`src/rtl/mem_stage.sv`:
```
// Memory stage: 32x32 data RAM, load/store handling and the writeback register.
// Optional macro DMEM_FAST_LOAD_EN selects an asynchronous-read RAM with single-cycle loads.
`timescale 1ns/1ps

module mem_stage (
    input  logic        clk,
    input  logic        rst_n,
    input  logic        in_valid,
    input  logic [31:0] alu_res,
    input  logic [31:0] write_data,
    input  logic [4:0]  rd_addr,
    input  logic        mem_read,
    input  logic        mem_write,
    input  logic        reg_write,
    input  logic        flush,
    output logic        stall,
    output logic        wb_valid,
    output logic [31:0] wb_data,
    output logic [4:0]  wb_rd,
    output logic        wb_reg_write,
    output logic [31:0] fwd_res
);

    localparam logic [0:0] IDLE      = 1'b0;
    localparam logic [0:0] LOAD_WAIT = 1'b1;

    logic [31:0] ram [0:31];
    logic [0:0]  state;
    logic [4:0]  addr;
    logic        accept;
    logic        is_store;
    logic        is_load;

    assign addr     = alu_res[4:0];
    assign is_store = mem_write;
    // A combined read+write is treated as a store.
    assign is_load  = mem_read & ~mem_write;
    assign stall    = (state == LOAD_WAIT);
    assign accept   = in_valid & ~stall & ~flush;
    assign fwd_res  = wb_data;

    // RAM is never cleared; reset only blocks a write on the reset edge.
    always_ff @(posedge clk) begin
        if (rst_n && accept && is_store) begin
            ram[addr] <= write_data;
        end
    end

`ifndef DMEM_FAST_LOAD_EN
    logic [4:0] ld_addr_p1;
    logic [4:0] ld_rd_p1;
    logic       ld_rw_p1;

    always_ff @(posedge clk) begin
        if (accept && is_load) begin
            ld_addr_p1 <= addr;
            ld_rd_p1   <= rd_addr;
            ld_rw_p1   <= reg_write;
        end
    end
`endif

    always_ff @(posedge clk) begin
        if (!rst_n) begin
            state        <= IDLE;
            wb_valid     <= 1'b0;
            wb_reg_write <= 1'b0;
            wb_data      <= 32'd0;
            wb_rd        <= 5'd0;
`ifndef DMEM_FAST_LOAD_EN
        end else if (state == LOAD_WAIT) begin
            // Synchronous RAM read lands directly in the writeback register.
            state <= IDLE;
            if (flush) begin
                wb_valid     <= 1'b0;
                wb_reg_write <= 1'b0;
            end else begin
                wb_valid     <= 1'b1;
                wb_data      <= ram[ld_addr_p1];
                wb_rd        <= ld_rd_p1;
                wb_reg_write <= ld_rw_p1;
            end
`endif
        end else if (accept && is_load) begin
`ifdef DMEM_FAST_LOAD_EN
            wb_valid     <= 1'b1;
            wb_data      <= ram[addr];
            wb_rd        <= rd_addr;
            wb_reg_write <= reg_write;
`else
            state        <= LOAD_WAIT;
            wb_valid     <= 1'b0;
            wb_reg_write <= 1'b0;
`endif
        end else if (accept) begin
            wb_valid     <= 1'b1;
            wb_data      <= alu_res;
            wb_rd        <= rd_addr;
            wb_reg_write <= reg_write & ~is_store;
        end else begin
            wb_valid     <= 1'b0;
            wb_reg_write <= 1'b0;
        end
    end

endmodule

```
`config.mk`:
```
export PLATFORM = ihp-sg13g2
export DESIGN_NAME = mem_stage
export DESIGN_NICKNAME = d
export VERILOG_FILES = /design/src/rtl/mem_stage.sv
export SDC_FILE = /design/constraint.sdc
export NUM_CORES = 1
export LEC_CHECK = 0
export BUFFER_PORTS_ARGS = -buffer_cell sg13g2_buf_2
export CAP_MARGIN = 30
export CORE_MARGIN = 24
export CORE_UTILIZATION = 30
export DETAILED_ROUTE_END_ITERATION = 10
export PLACE_DENSITY = 0.43
export SLEW_MARGIN = 20
export SYNTH_ARGS = -nofsm -noshare
export SYNTH_HDL_FRONTEND = slang
export SYNTH_SLANG_ARGS = --single-unit
```
`constraint.sdc`:
```
create_clock -name clk -period 3.4 [get_ports clk]
set_clock_uncertainty 0.2 [all_clocks]
set_input_delay 0.34 -clock clk [delete_from_list [all_inputs] [get_ports clk]]
set_output_delay 0.34 -clock clk [all_outputs]
set_load 0.02 [all_outputs]
```
; ---- Word level (Yosys, flattened, before mapping)
; Memory sizes are Yosys's and may differ from the RTL's. A register that Yosys moved wholly into a read port is not among the register bits.
; Cells that the tools add are included.
[totals]
ff_bits = 51
ramBits = 1024
word_cells = 45
mem_count = 1
[mem_list]
columns = name, words, word_bits, rd, rd_ports_with_merged_regs, write_ports, line_no
row1 = ram, 32, 32, 1, 1, 1, 27  ; logic [31:0] ram [0:31];
[classes]
n_eq_ne = 2
muxes = 20
bitwise = 8
reduce_logical = 6
[ops]
columns = op, n
row1 = $mux 32, 4
row2 = $mux 5, 5
row3 = $mux 1, 11
row4 = $and 1x1->1, 4
row5 = $ne 2x2->1 const B, 2
row6 = $not 1->1, 4
row7 = $logic_and 1x1->1, 3
row8 = $reduce_and 3->1, 1
row9 = $reduce_bool 2->1, 1
row10 = $reduce_or 2->1, 1

; ---- Logic depth before layout (Yosys ltp)
; Gate-level depths: netlist of run 1.
[logic_depth]
depth_word = 7
depth_mapped = 10

; ---- Worst setup path before layout of run 1
; Ideal clock, no wire load.
[synth_path]
path_kind = in2reg
startpoint = in flush
endpoint = mem ram[3][0]
setup_time_ns = 0.122
arrival_ns = 1.268
required_ns = 3.078
path_slack_ns = 1.809
cell_stages = 9
path_buffers = 4
path_cell_list = buf_8 nor2b_2 nand4_1 buf_4 nor3_2 and2_2 buf_16 buf_16 mux2_1
[synth_via]
elab_chain_cells = 6
[synth_lines]
columns = item, line_no
row1 = from (decl), 15  ; input logic flush,
row2 = $not 1->1, 39  ; assign accept = in_valid & ~stall & ~flush;
row3 = $and 1x1->1, 39
row4 = $logic_and 1x1->1 (2 in a row), 44  ; if (rst_n && accept && is_store) begin
row5 = $mux 1, 44
row6 = $mux 1 (implied by the code), 45  ; ram[addr] <= write_data;
row7 = to (decl), 27
; No other way between the ends.

==> results of run 1 <==
-- routing by layer --
| layer | routed length, um | vias to the layer above |
|---|---|---|
| Metal1 | - | 15100 |
| Metal2 | 111000 | 13400 |
| Metal3 | 110000 | 166 |
| Metal4 | 1130 | 8 |
| Metal5 | 53 | - |
-- synthesized netlist by cell type, types with 17 or more instances --
cell	count
mux4_1	273
nor2_1	28
buf_1	180
mux2_1	1129
a21oi_1	25
and4_1	19
dfrbpq_1	1080
nor3_1	17
nor2b_1	18
o21ai_1	36
buf_16	26
nand2_1	90
inv_1	28
nand4_1	26
buf_2	52
buf_4	142
-- what timing repair did --
action,4_1_cts,5_1_grt
hold buffers,66,0
hold endpoints to repair,223,0
gates resized for setup,0,0
-- state kept, by name, indices dropped and copies added, names as in the netlist, named ones only --
signal / count
ram: 1024
fwd_res: 32
ld_addr_p1: 5
ld_rd_p1: 5
wb_rd: 5
ld_rw_p1: 1
stall: 1
wb_reg_write: 1
wb_valid: 1
-- worst max-delay path, cell delays in order (launching register included) --
cell and delay (ns):
dfrbpq_1 0.55, buf_8 0.23, mux4_1 0.24, mux2_1 0.12, a221oi_1 0.62, or3_1 0.23, a21oi_1 0.07, dlygate4sd3_1 0.40
-- stage by stage --
step / util [%] / setup WS (ns)
finish: 35.9 / 0.607
global route: 35.9 / 0.555
CTS: 35.9 / 0.657
detailed placement: 32.7 / 0.762
global placement: 32.7 / 0.764
floorplan: - / 1.81
-- worst max-delay path by stage --
| stage | from | to | slack [ns] | cells past startpoint |
|---|---|---|---|---|
| 2_1_floorplan | flush | ram[3][0]$_DFFE_PP_ | 1.81 | 9 |
| 3_3_place_gp | alu_res[2] | ram[6][14]$_DFFE_PP_ | 0.76 | 8 |
| 3_5_place_dp | in_valid | ram[0][9]$_DFFE_PP_ | 0.76 | 7 |
| 4_1_cts | flip-flop | fwd_res[2]$_SDFFE_PN0P_ | 0.66 | 7 |
| 5_1_grt | flip-flop | fwd_res[2]$_SDFFE_PN0P_ | 0.55 | 7 |
| 6_report | flip-flop | fwd_res[2]$_SDFFE_PN0P_ | 0.61 | 7 |
-- kinds of logic after synthesis --
family	after synthesis	synth area share (%)
other	1	0.00784
multiplexers	1402	33.4
flip-flops	1080	57.1
buffers and inverters	445	5.98
AND/OR/NAND/NOR	262	2.60
AO/OA/AOI/OAI	84	0.915
-- where the power goes --
group,switching (mW),internal (mW),total [mW]
Clock,4.21,8.18,12.4
Sequential,0.255,18.1,18.3
Combinational,1.45,2.15,3.60
Total,5.92,28.4,34.3
-- final cells by class --
class	count	share of cell area (%)
diodes	2	0.00990
clock buffers	191	7.88
inverters	30	0.152
multi-input cells	1748	31.0
flip-flops and latches	1080	48.1
tie cells	1080	7.12
repair buffers	686	5.71
==> impl_results.md, run 1 <==
* Outcome: finished with violations
* Failing checks: fanout limit
* Finish-stage setup viols at 0
* Unrepaired setup endpoints after global routing: no
* Placed Cells at ~4.6k
* Clock latency on the worst-skew pair at 0.44 ns
* Dpl hpwl at about 160 mm
* Post-Route Setup TNS at 0 ns
* Nets at 4,886
* Area Growth Syn to Fin at 18.8%
* Hold Crit Start: alu_res[2]
* CTS tree: built
* Slew Limit Fails at 0
* Die X at around 600 um
* GRT Overall Usage at under 10%
* Cell depth of the worst flop-to-flop path at 7
* Final min period at roughly 2.8 ns
* Synthesis-stage register bit count at approximately 1.1k
* Max-slew headroom at approximately 68%
* Max Root-Sink Buffers at 4
* Area leader, netlist: dfrbpq_1
* Maximum clock rate at around 0.36 GHz
* WHS Path Cells at 2
* Leak at about 13,000 nW
* Commonest cells after routing, fill and taps aside: 1,129 x mux2_1, 1,080 x dfrbpq_1, 1,080 x tiehi
* CP Data Required Time at between 3 and 4 ns
* DR vias at 28.7k
* Fin. Hold Viols at 0
* CTS Buf Count at 184
* Top_reg_cell synth: dfrbpq_1
* Antenna Nets Post-Route at 0
* Mapped cell area at between 90,000 and 100,000 um2
* Initial core utilization at 30.2%
* Largest cells by area after synthesis: dfrbpq_1 57%, mux2_1 22%, mux4_1 11%, buf_4 2.2%, buf_1 1.4%
* DP Area at ~100,000 um2
* Pwr dens at between 300 and 400 nW/um2
* RR Endpoint: fwd_res[2]$_SDFFE_PN0P_
* Chip height at approximately 600 um
* CP arrival at 2.90 ns
* Setup CP Type: flip-flop to flip-flop
* Metal2 Usage GRT at around 17%
* First-pass GRT wire length at between 300 and 400 mm
* Max-Cap Viols at 0
* Core ar. at about 310,000 um2
* Top-area cell type share of the netlist area at 57.1%
* Die area at 364,000 um2
* PortBufs at ~150
* Pins over their fanout limit at 1
* Total power at roughly 34 mW
* Syn avg cell area at roughly 28 um2
* Post-detailed-routing wire length at 222 mm
* FF/Latch Area at around 53,000 um2
* Peak supply drop at 3.53 mV
* Number of global-route vias before repair at 32.1k
* Layout cell share with drive strength beyond 1 at 9.91%
* Syn. warnings at 1
* Classification of the worst-slack hold path: input pin to flip-flop
* CTS H-tree depth at 5
* Final period util at between 80% and 90%
* Hold WS at 0.0730 ns
* Syn Inst Count at roughly 3.3k
* Largest net degree at the start of global routing at 17
* Slew @ Worst Pin at 0.792 ns
* CTS root buf: buf_16
* DR DRC count at 0
* Post-CTS setup buffer count at 0
* IO Count at ~150
* Number of fill cells at between 15k and 20k
* Drt wl/cell at 46.0 um
* Combined area of the multi-input logic cells at ~34,000 um2
* Nature of the critical path startpoint: flip-flop
* Fin cells at 4,817
* Setup crit end kind: flip-flop
* Tap cells at 0
* GP Congestion at approximately 0.47
* Initial antenna violation count at 5
* DR iter-0 viols at a little over 1k
* Clock transition at path regs at 0.03 ns
* Core Rows at between 100 and 150
* Via/cell ratio at between 5 and 6
* Yosys cell types at 35
* Remaining Overflow, GRT at 0
* Metal4 GRT Util at 0.0147%
* Commonest non-fill, non-tap cell in the layout: mux2_1
* Design area at 110,000 um2
* Sequential share of the synthesized area at a little under three fifths
* Top Usage Layer GRT: Metal2
* R2R Setup Slk at roughly 0.61 ns
* Clk sinks at around 1.1k
* Critical path peak fanout at 8
* DR pass1 iterations at 4
* GR Util Metal3 at approximately 14%
(Power assumes the default switching activity.)
==> run 2, diff against run 1 <==
clock period = 2.9 ns   (was 3.4 ns; I/O delays follow)
==> impl_results.md, run 2 (same netlist as run 1, synthesis figures left out) <==
* Design area at roughly 110,000 um2
* Antenna Nets Post-Route at 0
* Routed wl Metal4 at between 1 and 1.5 mm
* Slew Limit Fails at 0
* DR iter-0 viols at between 1k and 1.5k
* Pwr dens at between 300 and 400 nW/um2
* Slew @ Worst Pin at 0.674 ns
* DR vias at roughly 29k
* Commonest non-fill, non-tap cell in the layout: mux2_1
* Max Root-Sink Buffers at 4
* CTS tree: built
* Worst r2r src: stall$_SDFF_PP0_
* CTS hold repair buffers at 70
* Cell depth of the worst flop-to-flop path at 7
* Die X at roughly 600 um
* DP Area at between 100,000 and 150,000 um2
* Post-Route Setup TNS at 0 ns
* Drt wl/cell at 46.2 um
* Setup crit end kind: flip-flop
* Unrepaired setup endpoints after global routing: no
* Worst setup path start: mem_read
* Number of global-route vias before repair at about 32k
* CP arrival at around 2.6 ns
* CTS H-tree depth at 5
* Post-detailed-routing wire length at 224 mm
* Combined area of the multi-input logic cells at 34,100 um2
* DR DRC count at 0
* Chip height at 604 um
* Peak supply drop at 6.32 mV
* Fin. Hold Viols at 0
* Initial antenna violation count at 8
* Final min period at around 2.5 ns
* Leak at between 10,000 and 15,000 nW
* Tap cells at 0
* Layout cell share with drive strength beyond 1 at 10.8%
* CTS Buf Count at 184
* GRT Overall Usage at 7.83%
* Max-slew headroom at between 70% and 80%
* Clk sinks at about 1.1k
* Hold WS at between 0.1 and 0.15 ns
* GP Congestion at roughly 0.47
* Area Growth Syn to Fin at 19.5%
* Max-Cap Viols at 0
* Number of fill cells at around 19k
* Clock transition at path regs at approximately 0.030 ns
* IO Count at 148
* Core Rows at approximately 150
* Classification of the worst-slack hold path: flip-flop to flip-flop
* Die area at between 300,000 and 400,000 um2
* Nets at 4,925
* Failing checks: fanout limit
* Setup CP Type: input pin to flip-flop
* RR Endpoint: fwd_res[2]$_SDFFE_PN0P_
* FF/Latch Area at between 50,000 and 60,000 um2
* Finish-stage setup viols at 0
* Maximum clock rate at roughly 0.41 GHz
* Pins over their fanout limit at 1
* Initial core utilization at between 30% and 40%
* Commonest cells after routing, fill and taps aside: 1,129 x mux2_1, 1,080 x dfrbpq_1, 1,080 x tiehi
* DR pass1 iterations at 4
* Metal3 Wirelength at between 100 and 150 mm
* Largest net degree at the start of global routing at 17
* N_diodes at 0
* R2R Setup Slk at between 0.4 and 0.5 ns
* CTS root buf: buf_16
* Remaining Overflow, GRT at 0
* Max FFs per register at ~1.0k
* Biggest register: ram
* Nature of the critical path startpoint: input pin
* Top Metal Used: Metal5
* Via/cell ratio at slightly below 6
* Metal2 Wirelength at ~110 mm
* Outcome: finished with violations
* Clock latency on the worst-skew pair at 0.44 ns
* Final period util at 84.6%
* Crit path capture: fwd_res[2]$_SDFFE_PN0P_
* CTS resizes at 0
* Post-CTS setup buffer count at 0
* First-pass GRT wire length at 306 mm
* Dpl hpwl at between 150 and 200 mm
* Critical path peak fanout at 6
* Final core utilization at 36.1%
* PortBufs at between 100 and 150
* CP Data Required Time at ~3 ns
* Core ar. at approximately 310,000 um2
[run 2: cell count changes in the layout (fill, tap and decap cells not counted)]
cell	before	now
dlygate4sd3_1	66	70
antennanp	2	0
buf_4	33	47
buf_2	231	252
buf_1	353	339
buf_8	3	17
[run 2: layout make-up]
class,instances,share of cell area [%]
flip-flops and latches,1080,47.8
tie cells,1080,7.08
repair buffers,725,6.30
clock buffers,191,7.83
multi-input cells,1748,30.8
inverters,30,0.151
[run 2: worst min path at each step]
stage / start / to / slack (ns) / cells after the start
2_1_floorplan: ld_addr_p1[0]$_DFFE_PP_ / flip-flop / 0.1 / 1
3_3_place_gp: wb_rd[4]$_SDFFE_PN0P_ / wb_rd[4]$_SDFFE_PN0P_ / 0.10 / 2
3_5_place_dp: wb_rd[2]$_SDFFE_PN0P_ / wb_rd[2]$_SDFFE_PN0P_ / 0.10 / 2
4_1_cts: alu_res[26] / fwd_res[26]$_SDFFE_PN0P_ / 0.02 / 4
5_1_grt: alu_res[26] / fwd_res[26]$_SDFFE_PN0P_ / 0.04 / 4
6_report: wb_rd[2]$_SDFFE_PN0P_ / wb_rd[2]$_SDFFE_PN0P_ / 0.11 / 2
[run 2: per-stage QoR]
step	std cells	setup slack, ns	power, mW
3_3_place_gp	4593	0.407	25.9
4_1_cts	4854	0.441	40.5
5_1_grt	4854	0.303	41.3
2_1_floorplan	4353	1.36	24.9
6_report	4854	0.445	40.3
3_5_place_dp	4593	0.399	25.9
[run 2: where the power goes]
part / internal (mW) / switching (mW)
logic: 2.54 / 1.70
registers: 21.2 / 0.287
clock network: 9.59 / 4.94
total: 33.3 / 6.93
[run 2: per-layer routing]
layer | vias to the layer above | track usage (%)
Metal1 | 15200 | -
Metal3 | 172 | 14.4
Metal5 | - | 0
Metal4 | 4 | 0.0372
Metal2 | 13600 | 17.1
[run 2: worst max-delay path: stages]
cell	delay, ns
dlygate4sd3_1	0.36
buf_2	0.09
nor2b_1	0.07
o21ai_1	0.34
buf_1	0.27
nand2_1	0.43
or3_1	0.24
a21oi_1	0.07
dlygate4sd3_1	0.39
==> run 3, diff against run 2 <==
ABC_AREA = 1   (was unset)
PLACE_DENSITY = 0.45   (was 0.43)
clock period = 2.1 ns   (was 2.9 ns; I/O delays follow)
==> impl_results.md, run 3 <==
* Outcome: finished with violations
* Failing checks: fanout limit, setup timing
* Unrepaired setup endpoints after global routing: yes
* CTS root buf: buf_16
* Layout cell share with drive strength beyond 1 at between 10% and 20%
* Fin worst setup slack at -0.0187 ns
* CP arrival at about 2.2 ns
* Top-area cell type share of the netlist area at 51.8%
* Clk sinks at between 1k and 1.5k
* CTS Buf Count at roughly 180
* Peak supply drop at approximately 14 mV
* Max Root-Sink Buffers at 4
* Core Rows at about 150
* Commonest non-fill, non-tap cell in the layout: o21ai_1
* DR pass1 iterations at 5
* Design area at 120,000 um2
* Internal power at roughly 45 mW
* Slew Limit Fails at 0
* Slew @ Worst Pin at 0.712 ns
* P_sw at 11.5 mW
* Biggest register: ram
* Top_reg_cell synth: dfrbpq_1
* Core ar. at approximately 340,000 um2
* Area leader, netlist: dfrbpq_1
* Sw Ratio at between 20% and 30%
* Crit path capture: fwd_res[26]$_SDFFE_PN0P_
* Fin. Hold Viols at 0
* Via/cell ratio at about 5.7
* Post-Route Setup TNS at -0.0187 ns
* Clock latency on the worst-skew pair at about 0.44 ns
* Nature of the critical path startpoint: flip-flop
* Nets at between 8k and 9k
* CP Data Required Time at ~2.2 ns
* Pwr dens at 471 nW/um2
* Synthesis-stage register bit count at between 1k and 1.5k
* PortBufs at approximately 150
* Classification of the worst-slack hold path: flip-flop to flip-flop
* Die area at 399,000 um2
* Mapped cell area at about 100,000 um2
* CTS tree: built
* CTS H-tree depth at 5
* Tap cells at 0
* Syn avg cell area at 16.7 um2
* Leak at roughly 14,000 nW
* DR DRC count at 0
* Top cells by count, synth: 1,318 x o21ai_1, 1,080 x dfrbpq_1, 879 x nand2_1, 634 x nand3_1, 385 x nand2b_1
* GRT Overall Usage at under 10%
* Max-slew headroom at between 70% and 80%
* Pins over their fanout limit at 1
* N_diodes at 0
* Number of global-route vias before repair at 46.8k
* Post-detailed-routing wire length at between 200 and 300 mm
* Commonest cells after routing, fill and taps aside: 1,318 x o21ai_1, 1,080 x tiehi, 1,078 x dfrbpq_1
* Setup CP Type: flip-flop to flip-flop
* Largest net degree at the start of global routing at 17
* Clock network fraction of total power at a little over a third
* Area Growth Syn to Fin at 17.4%
* Max-Cap Viols at 0
* Initial antenna violation count at 3
* Syn Inst Count at slightly above 6k
* R2R Setup Slk at -0.02 ns
* Yosys cell types at 26
* Setup crit end kind: flip-flop
* Die X at approximately 630 um
* Syn. warnings at 1
* Sequential share of the synthesized area at approximately half
* Final min period at roughly 2.1 ns
* DR iter-0 viols at 1,919
* Maximum clock rate at about 0.47 GHz
* Final period util at 101%
* Max FFs per register at 1,024
* Dpl hpwl at ~200 mm
* DP Area at around 110,000 um2
* Finish-stage setup viols at 1
* RR Endpoint: fwd_res[26]$_SDFFE_PN0P_
* Remaining Overflow, GRT at 0
* Critical path peak fanout at 8
* GP Congestion at about 0.52
* Clock transition at path regs at 0.02 ns
* Top-count cell post-synth: o21ai_1
* IO Count at 148
* Comb pwr share at a little under an eighth
* Antenna Nets Post-Route at 0
* Cell depth of the worst flop-to-flop path at 13
* Chip height at ~630 um
* Drt wl/cell at ~32 um
* Largest cells by area after synthesis: dfrbpq_1 52%, o21ai_1 12%, nand2_1 6.2%, nand3_1 5.6%, buf_16 5.5%
* Initial core utilization at 30.3%
* First-pass GRT wire length at roughly 370 mm
* DR vias at between 40k and 50k
* Seq pwr share at a little over half
run 3: final cells by class:
| type | count | area (um2) |
|---|---|---|
| tie cells | 1080 | 7840 |
| flip-flops and latches | 1080 | 52900 |
| multi-input cells | 4043 | 35800 |
| repair buffers | 1263 | 12500 |
| clock buffers | 191 | 8660 |
| fillers | 21900 | 217000 |
| inverters | 374 | 2080 |
run 3: power by group through the flow:
stage / registers, mW / clock network, mW / logic [mW]
after floorplan: 29.7 / 0 / 4.30
after global placement: 29.8 / 0 / 6.47
after detailed placement: 29.8 / 0 / 6.47
after CTS: 29.6 / 20.3 / 6.66
after global routing: 29.7 / 21.1 / 7.59
final: 29.6 / 20.1 / 6.77
run 3: cells by family (layout without fill, tap and decap cells):
group	count (synthesis)	after routing	share of synthesized area [%]
simple gates	2331	2331	19.8
compound gates	1711	1711	15.3
flops	1080	1080	51.8
buf+inv	990	1828	13.1
other cells	1	1080	0.00711
mux	1	1	0.0178
run 3: routing by layer:
metal   routed length (um)  part of all wire, %  global-route usage (%)  vias up
Metal1                   -                    -                       -    23800
Metal2              128000                   49                    18.2    21000
Metal3              127000                   49                    14.9      528
Metal4                3830                  1.5                  0.0339        2
Metal5                   4               0.0015                       0        -
run 3: timing repair:
item | CTS | global route
hold endpoints to repair | 206 | 0
hold buffers | 87 | 0
setup buffers | 6 | 17
resized for setup | 21 | 83
gates cloned | 0 | 0
endpoints found under the setup margin | 17 | 241
pin swaps | 2 | 16
run 3: how the worst min path moves through the flow:
stage,slack (ns),startpoint,endpoint,depth (start not counted)
2_1_floorplan,0.06,ram[10][23]$_DFFE_PP_,ram[10][23]$_DFFE_PP_,2
3_3_place_gp,0.08,ram[11][31]$_DFFE_PP_,ram[11][31]$_DFFE_PP_,2
3_5_place_dp,0.08,ram[21][6]$_DFFE_PP_,ram[21][6]$_DFFE_PP_,2
4_1_cts,0.03,mem_write,flip-flop,5
5_1_grt,0.05,rst_n,wb_rd[0]$_SDFFE_PN0P_,4
6_report,0.08,ram[22][7]$_DFFE_PP_,ram[22][7]$_DFFE_PP_,2
run 3: through the flow:
stage          setup slack (ns)  util, %  total power [mW]  hold WS [ns]  std cells
2_1_floorplan             0.548        -              34.0        0.0641       7193
3_3_place_gp             -0.277     32.3              36.3        0.0752       7731
3_5_place_dp             -0.282     32.3              36.3        0.0785       7731
4_1_cts                 -0.0825     35.4              56.6        0.0293       8015
5_1_grt                 -0.0700     35.5              58.4        0.0497       8031
6_report                -0.0187     35.5              56.5        0.0826       8031
run 3: worst max-delay path, cell delays in order (launching register included):
cell and delay [ns]:
dfrbpq_2 0.20, buf_8 0.09, inv_4 0.05, buf_16 0.09, buf_8 0.08, buf_8 0.09
buf_2 0.09, nand2b_1 0.04, nand3_1 0.07, nand3_1 0.06, nand3_1 0.09, nand3_1 0.10
nand3_1 0.59, a21oi_1 0.14
